### config.mk
export PLATFORM = ihp-sg13g2
export DESIGN_NAME = reservation_stations
export DESIGN_NICKNAME = d
export VERILOG_FILES = /design/src/rtl/reservation_stations.sv
export SDC_FILE = /design/constraint.sdc
export NUM_CORES = 1
export LEC_CHECK = 0
export BUFFER_PORTS_ARGS = -buffer_cell sg13g2_buf_2
export CORE_ASPECT_RATIO = 2
export CORE_MARGIN = 25
export CORE_UTILIZATION = 35
export CTS_BUF_LIST = sg13g2_buf_4
export DETAILED_ROUTE_END_ITERATION = 10
export HOLD_SLACK_MARGIN = 0.15
export PLACE_DENSITY = 0.57
export SLEW_MARGIN = 20
export SYNTH_ARGS = -nofsm -noshare
export SYNTH_HDL_FRONTEND = slang
export SYNTH_SLANG_ARGS = --single-unit
export TNS_END_PERCENT = 1
### constraint.sdc
create_clock -name clk -period 9.1 [get_ports clk]
set_clock_uncertainty 0.2 [all_clocks]
set_input_delay 0.91 -clock clk [delete_from_list [all_inputs] [get_ports clk]]
set_output_delay 0.91 -clock clk [all_outputs]
set_load 0.1 [all_outputs]
### src/rtl/reservation_stations.sv
// Four-entry reservation station with CDB wakeup, dispatch bypass and flush.
// Ports: clk/reset, flush, dispatch_*/d_*, cdb_*, consumed_bus -> rsN_data, occupancy.
package rs_pkg;
   localparam logic [2:0] NB = 3'b111;

   typedef struct packed {
      logic        valid_operands;
      logic [3:0]  ALU_op;
      logic        load;
      logic [2:0]  branch_type;
      logic [3:0]  ROB_entry;
      logic [31:0] rs1;
      logic [31:0] rs2;
   } rs_out_t;

   typedef struct packed {
      logic        busy;
      logic [3:0]  alu;
      logic        load;
      logic [2:0]  br;
      logic [3:0]  rob;
      logic [31:0] v1;
      logic        r1;
      logic [3:0]  t1;
      logic [31:0] v2;
      logic        r2;
      logic [3:0]  t2;
   } rs_ent_t;
endpackage

module reservation_stations
   import rs_pkg::*;
(
   input  logic        clk,
   input  logic        reset,
   input  logic        flush,
   input  logic        dispatch_valid,
   output logic        dispatch_ready,
   input  logic [3:0]  d_ALU_op,
   input  logic        d_load,
   input  logic [2:0]  d_branch_type,
   input  logic [3:0]  d_ROB_entry,
   input  logic [31:0] d_src1_val,
   input  logic [31:0] d_src2_val,
   input  logic        d_src1_rdy,
   input  logic        d_src2_rdy,
   input  logic [3:0]  d_src1_tag,
   input  logic [3:0]  d_src2_tag,
   input  logic        cdb_valid,
   input  logic [3:0]  cdb_tag,
   input  logic [31:0] cdb_value,
   input  logic [3:0]  consumed_bus,
   output rs_out_t     rs0_data,
   output rs_out_t     rs1_data,
   output rs_out_t     rs2_data,
   output rs_out_t     rs3_data,
   output logic [2:0]  occupancy
);

   rs_ent_t    r_ent [4];
   logic [2:0] r_occ;

   rs_ent_t    w_nxt [4];
   rs_ent_t    w_new;
   rs_out_t    w_out [4];
   logic       w_disp;
   logic       w_found;
   logic [1:0] w_slot;
   logic [2:0] w_cnt;
   logic       w_hit1;
   logic       w_hit2;

   assign dispatch_ready = (r_occ < 3'd4);
   assign occupancy      = r_occ;
   assign w_disp         = dispatch_valid & dispatch_ready & ~flush;

   // Incoming operands can be satisfied by a broadcast in the same cycle.
   assign w_hit1 = ~d_src1_rdy & cdb_valid & (cdb_tag == d_src1_tag);
   assign w_hit2 = ~d_src2_rdy & cdb_valid & (cdb_tag == d_src2_tag);

   always_comb begin
      w_new      = '0;
      w_new.busy = 1'b1;
      w_new.alu  = d_ALU_op;
      w_new.load = d_load;
      w_new.br   = d_branch_type;
      w_new.rob  = d_ROB_entry;
      w_new.v1   = w_hit1 ? cdb_value : d_src1_val;
      w_new.r1   = d_src1_rdy | w_hit1;
      w_new.t1   = d_src1_tag;
      w_new.v2   = w_hit2 ? cdb_value : d_src2_val;
      w_new.r2   = d_src2_rdy | w_hit2;
      w_new.t2   = d_src2_tag;
   end

   // A busy entry (even one consumed this cycle) is never a dispatch target.
   always_comb begin
      w_found = 1'b0;
      w_slot  = 2'd0;
      for (int i = 0; i < 4; i++) begin
         if (!w_found && !r_ent[i].busy) begin
            w_found = 1'b1;
            w_slot  = 2'(i);
         end
      end
   end

   always_comb begin
      for (int i = 0; i < 4; i++) begin
         w_nxt[i] = r_ent[i];
         if (r_ent[i].busy && cdb_valid) begin
            if (!r_ent[i].r1 && r_ent[i].t1 == cdb_tag) begin
               w_nxt[i].v1 = cdb_value;
               w_nxt[i].r1 = 1'b1;
            end
            if (!r_ent[i].r2 && r_ent[i].t2 == cdb_tag) begin
               w_nxt[i].v2 = cdb_value;
               w_nxt[i].r2 = 1'b1;
            end
         end
         // Consume beats wakeup on the same entry.
         if (r_ent[i].busy && consumed_bus[i])
            w_nxt[i] = '0;
      end
      if (w_disp && w_found)
         w_nxt[w_slot] = w_new;
      if (flush)
         for (int i = 0; i < 4; i++)
            w_nxt[i] = '0;
   end

   always_comb begin
      w_cnt = 3'd0;
      for (int i = 0; i < 4; i++)
         w_cnt = w_cnt + 3'(w_nxt[i].busy);
   end

   always_ff @(posedge clk or posedge reset) begin
      if (reset) begin
         for (int i = 0; i < 4; i++)
            r_ent[i] <= '0;
         r_occ <= 3'd0;
      end else begin
         for (int i = 0; i < 4; i++)
            r_ent[i] <= w_nxt[i];
         r_occ <= w_cnt;
      end
   end

   always_comb begin
      for (int i = 0; i < 4; i++) begin
         w_out[i]             = '0;
         w_out[i].branch_type = NB;
         if (r_ent[i].busy) begin
            w_out[i].valid_operands = r_ent[i].r1 & r_ent[i].r2;
            w_out[i].ALU_op         = r_ent[i].alu;
            w_out[i].load           = r_ent[i].load;
            w_out[i].branch_type    = r_ent[i].br;
            w_out[i].ROB_entry      = r_ent[i].rob;
            w_out[i].rs1            = r_ent[i].v1;
            w_out[i].rs2            = r_ent[i].v2;
         end
      end
   end

   assign rs0_data = w_out[0];
   assign rs1_data = w_out[1];
   assign rs2_data = w_out[2];
   assign rs3_data = w_out[3];

endmodule

==> key figures, run 1 <==
Global routing
  – First-pass GRT wire length: 161.9 mm
  – Largest net degree at the start of global routing: 17
  – Gr ovfl total: 0
  – Vias in the first global route: 19287
  – Antenna violations before repair: 0
  – All-Layer GR Usage: 9.764%

Timing
  – Rel. slew slack: 65.25%
  – Fin crit share: 38.09%
  – Final setup violation count: 0
  – Min Tclk post-route: 3466 ps
  – Setup TNS: 0 ps
  – Final worst slack: 5634 ps
  – Final hold viol count: 0
  – Number of max-fanout violations in the final report: 1
  – Unrepaired setup endpoints after global routing: false
  – F_max: 288.5 MHz
  – Worst-Margin Slew: 871.4 ps
  – Pins Over Slew Limit: 0

Floorplan
  – Core ar.: 0.1100 mm²
  – Die Width: 285.6 µm
  – Starting Density: 35.31%
  – Die Area: 0.1488 mm²
  – Die Y: 521.2 µm
  – # Taps: 0
  – Ports: 443
  – Rows: 124

Logic synthesis
  – Post-synthesis simple-gate area fraction: 17.66%
  – Mux cell area share after synthesis: 14.95%
  – XOR/XNOR Fraction of Synth Area: 1.495%
  – Yosys cell types: 34
  – Top-count cell post-synth: dfrbpq_1
  – Largest family of logic cells by synthesized area: simple AND/OR/NAND/NOR gates
  – Top-area cell type share of the netlist area: 44.26%
  – Sequential area share after synthesis: 44.26%
  – Cell taking the most area after synthesis: dfrbpq_1
  – Largest cells by area after synthesis: dfrbpq_1 44%, mux2_1 15%, and2_1 6.9%
  – Main synth FF type: dfrbpq_1
  – Post-Synthesis Cells: 2343
  – Synth warn: 1
  – Top post-synthesis cells by count: 351 x dfrbpq_1, 320 x mux2_1, 295 x and2_1, 288 x o21ai_1, 216 x nand3_1
  – #FFs+latches synth: 351
  – Post-Syn Area per Cell: 16.58 µm²
  – Post-Syn Area: 0.03885 mm²
  – Complex-gate fraction of the synthesized area: 8.933%
  – Post-synth net total: 2474

Critical path
  – Worst r2r path cells: 8
  – RR Endpoint: r_ent[199]$_DFF_PP0_
  – Worst EP required: 7990 ps
  – Crit path launch type: flop
  – Critical path class: reg2out
  – Worst Path Arrival: 2360 ps
  – Most frequent CP cell: buf_1
  – Worst r2r src: r_ent[260]$_DFF_PP0_
  – Worst setup EP type: output pin
  – Setup slack, reg-to-reg: 6350 ps
  – CP max stage cell: buf_1
  – Worst-path cell chain: buf_1 -> buf_1 -> buf_1 -> buf_1 -> buf_1 -> buf_1 -> buf_1 -> and2_1 -> buf_2
  – Critical Path Max Stage Delay: 270 ps
  – CP Max Fanout: 8

Final layout
  – Fill cell count: 6958
  – Area delta synth->final: 12.61%
  – Share of cells above drive strength 1: 18.23%
  – Antenna cells: 0
  – Layout Utilization: 39.77%
  – Final Instance Area: 0.04375 mm²
  – Layout net count: 3073

Route
  – Drt via density: 6.420
  – Drt wl/cell: 38.45 µm
  – Final wirelength: 114.5 mm
  – Via count: 19119
  – DR iter-0 viols: 1220
  – Post-route ant nets: 0
  – DRT Pass-1 Iters: 5
  – DR DRC count: 0

Clocking
  – Clock Latency Late Sink: 480 ps
  – CTS Sinks: 351
  – CTS Root Buffer Type: buf_4
  – CTS Buf Count: 74
  – Clock transition at path regs: 50 ps
  – Bufs on Longest Clock Path: 3
  – Number of buffers inserted by hold repair at cts: 76
  – CTS tree: built
  – # H-tree levels: 4
  – Postcts setup bufs: 0
  – PostCTS Resize Cnt: 0

Worst hold path
  – Hold EP: r_ent[2]$_DFF_PP0_
  – Hold path startpoint: r_ent[2]$_DFF_PP0_
  – Hold path cells: 2
  – Hold/Removal Path Class: reg2reg

Power
  – Switch Pwr: 0.6165 mW
  – Clk network pwr share: 23.8%
  – Internal power: 2.549 mW
  – VDD IR max: 1.016 mV
  – Combinational power share: 8.6%
  – Power Dens Cells: 72.44 mW/mm²
  – Sw Ratio: 19.45%
  – Leak Pwr: 4363 nW
  – Flop pwr share: 67.6%

Placed design
  – Area post-placement: 0.04114 mm²
  – Port Buffers: 442
  – Hpwl dp: 93.94 mm
  – Pre-CTS setup slack: 5545 ps
  – Final Wtd Congestion: 0.5764

Job
  – Maxcap violations: 0

Run status
  – Failing checks: fanout limit
  – Outcome: complete, but fails checks
-- final cells by class --
class / instances / area (µm²) / share of cell area [%]
flip-flops and latches: 351 / 17200 / 39.30
multi-input cells: 1512 / 16720 / 38.22
repair buffers: 835 / 7552 / 17.26
clock buffers: 81 / 1176 / 2.687
inverters: 168 / 914.5 / 2.090
clock inverters: 31 / 192.3 / 0.4396
-- worst max path at each step --
stage,startpoint,endpoint,slack [ps],cells past startpoint
after floorplan,reset,occupancy[0]$_DFF_PP0_,1870,1
after global placement,reset,r_ent[284]$_DFF_PP0_,5620,11
after detailed placement,reset,r_ent[238]$_DFF_PP0_,5550,11
after CTS,r_ent[173]$_DFF_PP0_,rs2_data[54],5540,9
after global routing,r_ent[173]$_DFF_PP0_,rs2_data[54],5360,9
final,r_ent[173]$_DFF_PP0_,rs2_data[54],5630,9
-- worst max-delay path: cells and delay by family, from the launching register on --
kind	cells	cell delay, ps
and+or+nand+nor	1	120
buffers and inverters	8	1570
DFF	1	190
-- per-stage QoR --
step | power [mW] | hold WS (ps) | cells
after detailed placement | 2.434 | 79.67 | 2790
after floorplan | 2.396 | 64.53 | 2343
after global placement | 2.429 | 76.78 | 2790
after global routing | 3.253 | 172.9 | 2978
after CTS | 3.165 | 152.9 | 2978
final | 3.169 | 142.7 | 2978
-- registers in the layout (all words and copies together) (netlist names) --
name       cells
r_ent        348
occupancy      3
-- cell usage in the layout, fill, tap and decap left out --
cell,Yosys,final
xnor2_1,27,27
nand3b_1,2,2
and3_2,1,1
nor3_1,7,7
xor2_1,13,13
nand4_1,6,6
dfrbpq_1,351,351
nor3_2,1,1
mux2_1,320,320
a21oi_1,7,7
nor2b_1,2,2
or2_1,1,1
nor2_1,23,23
a21oi_2,1,1
a22oi_1,62,62
buf_2,74,442
inv_2,0,7
nand2_2,2,2
nor2b_2,1,1
nand2b_1,19,19
or4_1,2,2
o21ai_1,288,288
nor4_1,2,2
nor4_2,5,5
and2_1,295,295
inv_4,0,2
inv_1,168,190
a221oi_1,3,3
a21o_1,5,5
nand3_1,216,216
and3_1,4,4
buf_4,96,81
dlygate4sd3_1,0,76
buf_1,92,317
nand2_1,197,197
-- layer usage --
layer / part of all wire, % / routed length, µm / GRT usage, %
Metal4: 4.0 / 4547 / 0.4175
Metal5: 0.065 / 74 / 0
Metal2: 50 / 56910 / 23.31
Metal3: 46 / 52960 / 16.01
-- power groups by stage --
stage	Clock (mW)	Sequential, mW	Combinational, mW
floorplan	0	2.20	0.194
global placement	0	2.17	0.256
detailed placement	0	2.17	0.261
CTS	0.752	2.14	0.271
global route	0.817	2.14	0.294
finish	0.756	2.14	0.272
-- cell families (layout without fill, tap and decap cells) --
family | after synthesis | after routing
buf+inv | 480 | 1115
compound gates | 366 | 366
simple gates | 786 | 786
xor+xnor | 40 | 40
mux | 320 | 320
flops | 351 | 351
No activity file was read; power rests on OpenSTA's default activity.
==> run 2, diff against run 1 <==
Clock period 9.1 ns to 3.51 ns, I/O delays scaled along.
==> run 2 against run 1 <==
Compared with the run above: the run now ends clean; clock-buffer cell count fell by 16; first-iteration DRC count shrank 1.8%; register-to-register slack got worse by 5600 ps; global-route usage up 0.30 points; final cell count is 5.8% higher; via count increased by 3.6%; design area grew 6.2%; power rose to 2.6 times the previous value; die area stayed put; core utilization is 2.5 points higher; worst hold slack better by 4.5 ps; sequential share of layout area down 2.3 points; critical path type is now in2reg; critical endpoint is now r_ent[282]$_DFF_PP0_; largest cell class unchanged.
==> key figures, run 2 (same netlist as run 1, synthesis figures left out) <==
Route
  – Final wirelength: 117.7 mm
  – DR iter-0 viols: 1198
  – Drt wl/cell: 37.34 µm
  – DR DRC count: 0
  – Drt via density: 6.285
  – DRT Pass-1 Iters: 5
  – Post-route ant nets: 0
  – Via count: 19810

Final layout
  – Share of cells above drive strength 1: 17.45%
  – Layout net count: 3248
  – Storage element area: 0.01720 mm²
  – Area delta synth->final: 19.56%
  – Fill cell count: 6807
  – Max reg flops: 348
  – Most frequent cells in the layout: 455 x buf_2, 351 x dfrbpq_1, 320 x mux2_1
  – Layout Utilization: 42.22%
  – Antenna cells: 0
  – Register name with the most flops: r_ent
  – Multi-input logic area: 0.01672 mm²
  – Most common cell after layout, fill and taps aside: buf_2

Power
  – VDD IR max: 5.200 mV
  – Power Dens Cells: 175.1 mW/mm²
  – Leak Pwr: 4247 nW

Timing
  – Unrepaired setup endpoints after global routing: false
  – Min Tclk post-route: 2830 ps
  – Final hold viol count: 0
  – Rel. slew slack: 68.90%
  – Worst-Margin Slew: 779.9 ps
  – Fin crit share: 80.63%
  – F_max: 353.4 MHz
  – Setup TNS: 0 ps
  – Final setup violation count: 0
  – Pins Over Slew Limit: 0
  – Number of max-fanout violations in the final report: 0

Floorplan
  – Rows: 124
  – # Taps: 0
  – Ports: 443
  – Die Y: 521.2 µm
  – Starting Density: 35.31%
  – Die Area: 0.1488 mm²
  – Die Width: 285.6 µm
  – Core ar.: 0.1100 mm²

Placed design
  – Final Wtd Congestion: 0.5840
  – Hpwl dp: 94.69 mm
  – Port Buffers: 442

Global routing
  – Gr ovfl total: 0
  – All-Layer GR Usage: 10.06%
  – Antenna violations before repair: 0
  – Largest net degree at the start of global routing: 9
  – Vias in the first global route: 20374
  – First-pass GRT wire length: 167.7 mm

Critical path
  – Worst path depth: 11
  – Worst path buffer plus inverter count: 6
  – Worst EP required: 3660 ps
  – Crit path launch type: primary input
  – Critical path class: in2reg
  – CP Max Fanout: 8
  – CP max stage cell: nand4_1
  – Worst setup EP type: flop
  – Critical Path Max Stage Delay: 470 ps
  – Worst Path Arrival: 2980 ps
  – Crit path max-delay family: buffers and inverters
  – Worst-path cell chain: dlygate4sd3_1 -> buf_2 -> buf_1 -> xor2_1 -> nor3_2 -> nand4_1 -> buf_2 -> buf_2 -> mux2_1 -> o21ai_1 -> dlygate4sd3_1
  – Worst r2r path cells: 10
  – Most frequent CP cell: buf_2

Clocking
  – # H-tree levels: 3
  – CTS tree: built
  – PostCTS Resize Cnt: 0
  – Clock Latency Late Sink: 460 ps
  – CTS Sinks: 351
  – CTS Root Buffer Type: buf_4
  – Bufs on Longest Clock Path: 3
  – CTS Buf Count: 65
  – Clock transition at path regs: 50 ps
  – Postcts setup bufs: 0

Run status
  – Outcome: finished clean

Job
  – Maxcap violations: 0

Worst hold path
  – Hold path cells: 2
  – Hold/Removal Path Class: reg2reg
run 2: area by class of cell:
class                           count  area share (%)
Clock inverter                     37          0.4844
Inverter                          168           1.980
Clock buffer                       65           2.031
Timing Repair Buffer             1019           22.49
Sequential cell                   351           37.02
Multi-Input combinational cell   1512           36.00
run 2: final timing paths:
path | endpoint | slack, ps | start
min reg2reg | r_ent[81]$_DFF_PP0_ | 150 | r_ent[81]$_DFF_PP0_
max in group asynchronous | r_ent[205]$_DFF_PP0_ | 1720 | reset
min | r_ent[81]$_DFF_PP0_ | 150 | r_ent[81]$_DFF_PP0_
max reg2reg | r_ent[160]$_DFF_PP0_ | 760 | r_ent[260]$_DFF_PP0_
min in group asynchronous | r_ent[300]$_DFF_PP0_ | 350 | reset
max | r_ent[282]$_DFF_PP0_ | 680 | cdb_tag[0]
run 2: where the power goes:
group	internal (mW)	switching (mW)
Clock	0.721	1.03
Sequential	5.51	0.0419
Combinational	0.312	0.513
Total	6.54	1.59
run 2: worst min-delay path: stages (launching register included):
cell and delay (ps):
dfrbpq_1 200, a22oi_1 70, inv_1 40
run 2: timing repair:
action / in CTS / in global routing
endpoints found under the setup margin: 0 / 0
endpoints found under the hold margin: 359 / 1
hold buffers: 236 / 1
run 2: metal layers:
metal / routed length [µm] / vias to the layer above / GRT usage, % / part of all wire [%]
Metal5: 0 / - / 0 / 0
Metal4: 3945 / 0 / 0.4800 / 3.4
Metal3: 53610 / 556 / 16.14 / 46
Metal2: 60150 / 9649 / 24.40 / 51
Metal1: - / 9605 / - / -
run 2: per-stage QoR:
stage          std cells  hold slack [ps]  setup WS, ps  total power [mW]  area (µm²)
2_1_floorplan       2343            64.53          1229             6.131       38860
3_3_place_gp        2813            76.91         959.8             6.310       41410
3_5_place_dp        2813            82.07         934.7             6.323       41410
4_1_cts             3151            150.7         679.8             8.118       46430
5_1_grt             3152            166.4         535.1             8.349       46450
6_report            3152            147.2         680.0             8.133       46450
==> run 3, diff against run 2 <==
Clock period 3.51 ns to 2.8 ns, I/O delays scaled along.
==> run 3 against run 2 <==
Compared with the run above: critical path depth decreased by 2; design area is 0.43% higher; die area stayed put; non-clock buffer count rose by 14; core utilization rose by 0.18 points; critical endpoint is now r_ent[204]$_DFF_PP0_; largest power group unchanged; highest routed layer is now Metal5.
==> key figures, run 3 (same netlist as run 1, synthesis figures left out) <==
Run status
  – Outcome: finished clean

Clocking
  – Postcts setup bufs: 0
  – CTS Sinks: 351
  – Bufs on Longest Clock Path: 3
  – CTS Root Buffer Type: buf_4
  – PostCTS Resize Cnt: 0
  – CTS tree: built
  – CTS Buf Count: 65
  – Clock transition at path regs: 50 ps
  – # H-tree levels: 3
  – Clock Latency Late Sink: 450 ps

Route
  – Final wirelength: 118.5 mm
  – Via count: 19964
  – DRT Pass-1 Iters: 5
  – Post-route ant nets: 0
  – DR iter-0 viols: 1313
  – DR DRC count: 0
  – Drt wl/cell: 37.40 µm
  – Drt via density: 6.302

Placed design
  – Final Wtd Congestion: 0.5798
  – Area post-placement: 0.04152 mm²
  – Pre-CTS setup slack: 495.0 ps
  – Port Buffers: 442
  – Hpwl dp: 94.55 mm

Power
  – Power Dens Cells: 219.0 mW/mm²
  – VDD IR max: 5.545 mV
  – Switch Pwr: 2.001 mW
  – Flop pwr share: 68.1%
  – Leak Pwr: 4241 nW
  – Combinational power share: 10.2%
  – Clk network pwr share: 21.7%
  – Internal power: 8.208 mW
  – Total power draw: 10.21 mW
  – Sw Ratio: 19.59%

Timing
  – Unrepaired setup endpoints after global routing: false
  – Number of max-fanout violations in the final report: 0
  – Final hold viol count: 0
  – Min Tclk post-route: 2501 ps
  – Pins Over Slew Limit: 0
  – F_max: 399.9 MHz
  – Final worst slack: 299.1 ps
  – Rel. slew slack: 71.68%
  – Final setup violation count: 0
  – Setup TNS: 0 ps
  – Fin crit share: 89.32%
  – Hold slack: 147.9 ps
  – Worst-Margin Slew: 710.1 ps

Floorplan
  – Die Width: 285.6 µm
  – Die Area: 0.1488 mm²
  – Core ar.: 0.1100 mm²
  – Ports: 443
  – Die Y: 521.2 µm
  – # Taps: 0
  – Starting Density: 35.31%
  – Rows: 124

Global routing
  – Antenna violations before repair: 0
  – All-Layer GR Usage: 10.13%
  – Top Usage Layer GRT: Metal2
  – Metal2 Usage GRT: 24.74%
  – First-pass GRT wire length: 168.9 mm
  – Largest net degree at the start of global routing: 9
  – Metal3 Use GR: 16.24%
  – Metal4 Use GR: 0.3352%
  – Vias in the first global route: 20368
  – Gr ovfl total: 0

Critical path
  – Crit path launch type: flop
  – Worst setup EP type: flop
  – Worst r2r src: r_ent[260]$_DFF_PP0_
  – Worst EP required: 2930 ps
  – Setup slack, reg-to-reg: 300 ps
  – Critical path class: reg2reg
  – RR Endpoint: r_ent[204]$_DFF_PP0_
  – Worst Path Arrival: 2630 ps
  – CP Max Fanout: 8
  – Worst r2r path cells: 9

Final layout
  – Most frequent cells in the layout: 471 x buf_2, 351 x dfrbpq_1, 320 x mux2_1
  – Register name with the most flops: r_ent
  – Layout net count: 3262
  – Fill cell count: 6809
  – Max reg flops: 348
  – Area delta synth->final: 20.07%
  – Share of cells above drive strength 1: 17.99%
  – Final Instance Area: 0.04665 mm²
  – Most common cell after layout, fill and taps aside: buf_2
  – Antenna cells: 0

Worst hold path
  – Hold path cells: 2
  – Hold/Removal Path Class: reg2reg
  – Hold path startpoint: r_ent[39]$_DFF_PP0_
  – Hold EP: r_ent[39]$_DFF_PP0_

Job
  – Maxcap violations: 0
run 3: changes by cell type in the layout (fill, tap and decap cells not counted), sizes merged:
cell | previous run | this run
buf | 847 | 857
inv | 205 | 207
dlygate4sd3 | 237 | 241
run 3: power by group through the flow:
stage	sequential [mW]	combinational (mW)	clock, mW
after floorplan	7.06	0.628	0
after global placement	7.06	0.857	0
after detailed placement	7.06	0.870	0
after CTS	6.96	1.04	2.22
after global routing	6.95	1.12	2.43
final	6.96	1.04	2.22
run 3: what timing repair did:
item,4_1_cts,5_1_grt
endpoints found under the hold margin,373,0
hold buffers,241,0
setup endpoints to repair,0,0
run 3: cell type report:
type / instances / area, µm² / area share (%)
clock buffers: 65 / 943.5 / 2.023
repair buffers: 1033 / 10620 / 22.77
clock inverters: 39 / 246.8 / 0.5290
flip-flops and latches: 351 / 17200 / 36.86
inverters: 168 / 919.9 / 1.972
multi-input cells: 1512 / 16720 / 35.84
run 3: how the worst max path moves through the flow:
| stage | startpoint | end | slack [ps] |
|---|---|---|---|
| CTS | r_ent[260]$_DFF_PP0_ | r_ent[197]$_DFF_PP0_ | 280 |
| finish | r_ent[260]$_DFF_PP0_ | r_ent[204]$_DFF_PP0_ | 300 |
| global placement | cdb_tag[0] | r_ent[201]$_DFF_PP0_ | 520 |
| global route | r_ent[347]$_DFF_PP0_ | r_ent[326]$_DFF_PP0_ | 90 |
| detailed placement | cdb_tag[0] | r_ent[200]$_DFF_PP0_ | 490 |
| floorplan | reset | occupancy[0]$_DFF_PP0_ | 590 |
run 3: per-layer routing:
metal	vias to the layer above	routed length (µm)	part of all wire, %
Metal5	-	42	0.035
Metal3	654	53960	46
Metal1	9642	-	-
Metal2	9658	59630	50
Metal4	10	4848	4.1
run 3: critical path, cell delays in order, from the launching register on:
cell	delay, ps
dfrbpq_1	280
buf_1	210
nand2_2	90
nor3_1	120
nand4_1	330
buf_2	270
buf_1	250
mux2_1	190
o21ai_1	50
dlygate4sd3_1	390
run 3: through the flow:
| step | std cells | utilization (%) |
|---|---|---|
| after floorplan | 2343 | - |
| after global placement | 2823 | 37.74 |
| after detailed placement | 2823 | 37.74 |
| after CTS | 3168 | 42.40 |
| after global routing | 3168 | 42.40 |
| final | 3168 | 42.40 |
